`src/rtl/mean_scheduler.sv`:
```
// Round-robin scheduler that time-shares one frame-mean accumulator among NCH
// sample requesters; each grant collects 2^LOG2N samples and emits their mean.
module mean_scheduler #(
  parameter  int NCH   = 4,
  parameter  int LOG2N = 11,
  localparam int CW    = (NCH > 1) ? $clog2(NCH) : 1
) (
  input  logic              clk,
  input  logic              rst,
  input  logic [NCH-1:0]    ch_valid,
  input  logic [16*NCH-1:0] ch_data,
  output logic [NCH-1:0]    ch_ready,
  output logic              mean_valid,
  input  logic              mean_ready,
  output logic [15:0]       mean_out,
  output logic [CW-1:0]     mean_ch,
  output logic              busy
);

  localparam int AW = 16 + LOG2N;
  localparam logic [LOG2N:0]   LAST_CNT = (LOG2N + 1)'((1 << LOG2N) - 1);
  localparam logic [NCH-1:0]   ONE_HOT0 = NCH'(1);

  typedef enum logic [1:0] {IDLE, ACCUM, RESULT} state_t;

  state_t          state_q;
  logic [CW-1:0]   grant_q;
  logic [CW-1:0]   last_grant_q;
  logic [AW-1:0]   acc_q;
  logic [LOG2N:0]  cnt_q;
  logic [NCH-1:0]  ch_ready_q;
  logic            mean_valid_q;
  logic [15:0]     mean_out_q;
  logic [CW-1:0]   mean_ch_q;

  logic            grant_found;
  logic [CW-1:0]   grant_d;
  logic [CW-1:0]   cand;
  logic [15:0]     samples [NCH];
  logic [15:0]     sel_sample;
  logic [AW-1:0]   acc_d;
  logic            accept;

  // Round-robin search starting one past the channel served last.
  // NOTE: every variable assigned in always_comb gets a default first so no latch is inferred.
  always_comb begin
    grant_found = 1'b0;
    grant_d     = last_grant_q;
    cand        = last_grant_q;
    for (int i = 1; i <= NCH; i++) begin
      cand = CW'((int'(last_grant_q) + i) % NCH);
      if (!grant_found && ch_valid[cand]) begin
        grant_found = 1'b1;
        grant_d     = cand;
      end
    end
  end

  always_comb begin
    for (int k = 0; k < NCH; k++) begin
      samples[k] = ch_data[16*k +: 16];
    end
    sel_sample = samples[grant_q];
    acc_d      = acc_q + {{LOG2N{sel_sample[15]}}, sel_sample};
    accept     = (state_q == ACCUM) && ch_valid[grant_q] && ch_ready_q[grant_q];
  end

  // NOTE: sequential state uses non-blocking assignments only, so every register
  // samples pre-edge values regardless of statement order.
  always_ff @(posedge clk) begin
    if (rst) begin
      state_q      <= IDLE;
      grant_q      <= '0;
      last_grant_q <= CW'(NCH - 1);
      acc_q        <= '0;
      cnt_q        <= '0;
      ch_ready_q   <= '0;
      mean_valid_q <= 1'b0;
      mean_out_q   <= '0;
      mean_ch_q    <= '0;
    end else begin
      case (state_q)
        IDLE: begin
          if (grant_found) begin
            state_q    <= ACCUM;
            grant_q    <= grant_d;
            ch_ready_q <= ONE_HOT0 << grant_d;
            acc_q      <= '0;
            cnt_q      <= '0;
          end
        end
        ACCUM: begin
          if (accept) begin
            acc_q <= acc_d;
            cnt_q <= cnt_q + 1'b1;
            if (cnt_q == LAST_CNT) begin
              state_q      <= RESULT;
              ch_ready_q   <= '0;
              mean_out_q   <= acc_d[LOG2N +: 16];
              mean_ch_q    <= grant_q;
              mean_valid_q <= 1'b1;
            end
          end
        end
        RESULT: begin
          if (mean_ready) begin
            state_q      <= IDLE;
            mean_valid_q <= 1'b0;
            last_grant_q <= grant_q;
          end
        end
        default: state_q <= IDLE;
      endcase
    end
  end

  assign ch_ready   = ch_ready_q;
  assign mean_valid = mean_valid_q;
  assign mean_out   = mean_out_q;
  assign mean_ch    = mean_ch_q;
  assign busy       = (state_q != IDLE);

endmodule
```
`config.mk`:
```
export PLATFORM = asap7
export DESIGN_NAME = mean_scheduler
export DESIGN_NICKNAME = d
export VERILOG_FILES = /design/src/rtl/mean_scheduler.sv
export SDC_FILE = /design/constraint.sdc
export NUM_CORES = 1
export LEC_CHECK = 0
export BUFFER_PORTS_ARGS = -buffer_cell BUFx2_ASAP7_75t_R
export CORE_ASPECT_RATIO = 0.9
export CORE_MARGIN = 1.2
export CORE_UTILIZATION = 41
export CORNER = TC
export DETAILED_ROUTE_END_ITERATION = 10
export HOLD_SLACK_MARGIN = 3.0
export PLACE_DENSITY = 0.76
export SYNTH_ARGS = -nofsm -noshare
export SYNTH_HDL_FRONTEND = slang
export SYNTH_SLANG_ARGS = --single-unit
```
`constraint.sdc`:
```
# times in ps, capacitances in fF
create_clock -name clk -period 480 [get_ports clk]
set_input_delay 48 -clock clk [delete_from_list [all_inputs] [get_ports clk]]
set_output_delay 48 -clock clk [all_outputs]
set_load 10 [all_outputs]
```
==> impl_metrics.tcl <==
set metrics [dict create \
    vias 7189 \
    clk_latency_ps 65 \
    synth_cells 787 \
    synthTopCellsByArea "DFFHQNx1 23%, OR3x1 8.5%, OA21x2 8.2%" \
    avgRoutedWirePerCell_um 1.98 \
    power_density_nw_per_um2 5570 \
    vias_per_cell 7.37 \
    crit_top_cell "OA21x2" \
    synth_top_area_cell "DFFHQNx1" \
    synth_most_common_cell "INVx1" \
    power.switching_uw 185 \
    relSlewSlack 0.405 \
    clock_sinks 68 \
    area.growth.synth_to_final_pct 12.4 \
    fmax_ghz 2.13 \
    hold_viol 0 \
    ctsRootBufferMaster "BUFx4" \
    die_x_um 17.8 \
    worst_setup_path_start_kind "flop" \
    fill_cells 1054 \
    hp-class "in2reg" \
    busiest_layer "M2" \
    synthTopCellsByCount "100 x INVx1, 85 x OR3x1, 70 x OA21x2" \
    fin_util 0.475 \
    pwr-share-clk 0.280 \
    wirelength_mm 1.93 \
    finalCritPeriodShare 0.980 \
    clk_pin_slew_ps 25 \
    grt_use_m4 0.0223 \
    pwr-share-seq 0.330 \
    synth_flop_cell "DFFHQNx1" \
    grt_max_degree 55 \
    combPwrFrac 0.389 \
    peakVddDrop_uv 1910 \
    path_class "reg2reg" \
    cts_hold_buf 0 \
    crit_path_end_kind "flop" \
    finalClockSkew_ps 4.76 \
    placed_cell_area_um2 95.6 \
    cts_made_buffers 9 \
    track_usage 0.0798 \
    max_cap_violations 0 \
    ys_seq_area_frac 0.227 \
    nets 942 \
    drive_above_1_share 0.392 \
    num_antenna_cells 0 \
    crit_fanout 50 \
    synthesis.area_um2 87.5 \
    drt_iter0_markers 192 \
    status "complete, no violations" \
    cts-htree-levels 3 \
    p_leak_nw 91.8 \
    grt_pass1_wl_mm 3.09 \
    use_m3 0.156 \
    overflow 0 \
    swShare 0.338 \
    core_um2 207 \
    dp_hpwl_mm 1.48 \
    final_antenna_net_count 0 \
    setup_viol 0 \
    slowest_delay_ps 71 \
    period_minus_slack_ps 470 \
    clk_path_buf_depth 2 \
    rows 50 \
    p_int_uw 363 \
    routabilityCongestion 0.594 \
    synth-async-reset-ratio 0 \
    design_area_um2 98.3 \
    cp.arrival_ps 530 \
    drc_errors 0 \
    first_pass_iters 4 \
    synth-warning-count 1 \
    yosys_register_bits 68 \
    slowest_stage "DFFHQNx2" \
    slew_viol_final 0 \
    syn_avg_cell_area_um2 0.111 \
    ioPinCount 95 \
    grtUsagem2 0.188 \
    worstPathCellList "BUFx10 > NAND2x1 > OA211x2 > OR2x2 > XNOR2x2 > BUFx3 > OR3x1 > OA21x2 > OA21x2 > OA21x2 > AND4x1 > OR3x1" \
    dieArea_um2 289 \
    cts_tree "done" \
    synth_top_area_share 0.227 \
    grt_pass1_vias 6525 \
    yosysUniqueCellTypes 40 \
    io_buffers 94 \
    die_y_um 16.3 \
    synth_fp_nets 859 \
    start_util 0.423 \
    worstMarginPinSlew_ps 190 \
    crit_required_ps 539 \
]
-- repair_timing --
item | 4_1_cts | 5_1_grt
resized for setup | 0 | 2
setup buffers | 0 | 5
setup endpoints to repair | 0 | 11
-- state kept, by name, summed over array words and instances (netlist names), 2 cells and up --
signal / cells
state_q: 2
grant_q: 2
cnt_q: 12
ch_ready: 4
mean_out: 16
last_grant_q: 2
acc_q: 27
mean_ch: 2
-- layout by cell type, fill, tap and decap left out, types with 6 or more instances in the layout --
| cell | count |
|---|---|
| OR2x2 | 27 |
| NAND2x1 | 59 |
| DFFHQNx1 | 67 |
| AND2x2 | 22 |
| AND3x1 | 12 |
| OAI21x1 | 15 |
| AO21x1 | 46 |
| AND4x1 | 23 |
| NOR2x1 | 39 |
| BUFx2 | 94 |
| BUFx3 | 21 |
| INVx1 | 99 |
| AOI21x1 | 17 |
| BUFx4 | 9 |
| OR5x1 | 9 |
| OA21x2 | 70 |
| OR4x1 | 23 |
| AO22x1 | 6 |
| XNOR2x2 | 30 |
| OR3x1 | 85 |
| OA211x2 | 42 |
| NOR3x1 | 9 |
-- layer usage --
| metal | vias up | wire, µm |
|---|---|---|
| M7 | - | 0 |
| M4 | 60 | 192 |
| M5 | 0 | 57 |
| M6 | 0 | 0 |
| M3 | 401 | 915 |
| M2 | 3807 | 767 |
| M1 | 2921 | - |
-- cell families (layout without fill, tap and decap cells) --
| logic type | count (synthesis) | count (layout) | synth area share |
|---|---|---|---|
| buffers and inverters | 148 | 236 | 0.0933 |
| and+or+nand+nor | 316 | 316 | 0.338 |
| xor gates and xnor gates | 32 | 32 | 0.0586 |
| adders and majority gates | 2 | 2 | 0.00383 |
| AOI/OAI and AO/OA | 221 | 221 | 0.280 |
| DFF | 68 | 68 | 0.227 |
-- path summary, 6_finish.rpt --
path                startpoint      endpoint  slack (ps)  depth (start not counted)
setup / recovery    grant_q[1]     acc_q[26]          10                         12
hold / removal      mean_ready    state_q[1]          10                          3
setup reg to reg    grant_q[1]     acc_q[26]          10                         12
hold reg to reg   mean_out[13]  mean_out[13]          64                          2
-- power by group through the flow --
stage | Sequential, mW | Combinational, mW | Clock [mW]
after CTS | 0.181 | 0.211 | 0.155
after global routing | 0.181 | 0.223 | 0.160
after detailed placement | 0.188 | 0.210 | 0
after global placement | 0.188 | 0.209 | 0
final | 0.181 | 0.213 | 0.154
after floorplan | 0.185 | 0.184 | 0
-- stage by stage --
| stage | worst slack, ps | TNS [ps] | power [mW] | hold slack [ps] | cells |
|---|---|---|---|---|---|
| after global placement | 4.53 | 0 | 0.397 | 63.9 | 954 |
| after detailed placement | 2.70 | 0 | 0.399 | 63.9 | 954 |
| after floorplan | -0.971 | -0.971 | 0.369 | 60.8 | 787 |
| after global routing | -3.69 | -3.94 | 0.564 | 6.39 | 975 |
| after CTS | 0.0452 | 0 | 0.546 | 8.08 | 970 |
| final | 9.80 | 0 | 0.548 | 10.3 | 975 |
-- cell type report --
| cell class | count | area (µm²) | share of cell area |
|---|---|---|---|
| flip-flops and latches | 68 | 19.8 | 0.202 |
| inverters | 101 | 4.45 | 0.0452 |
| clock inverters | 2 | 0.204 | 0.00208 |
| multi-input cells | 571 | 59.5 | 0.605 |
| well taps | 100 | 2.92 | 0.0297 |
| repair buffers | 119 | 9.30 | 0.0946 |
| clock buffers | 14 | 2.08 | 0.0212 |
-- worst max-delay path, delay by kind of cell, from the launching register on --
family,cells,cell delay (ps)
buf+inv,2,61
simple gates,5,149
compound gates,4,119
xor+xnor,1,40
flops,1,71
No activity file was read; power rests on OpenSTA's default activity.
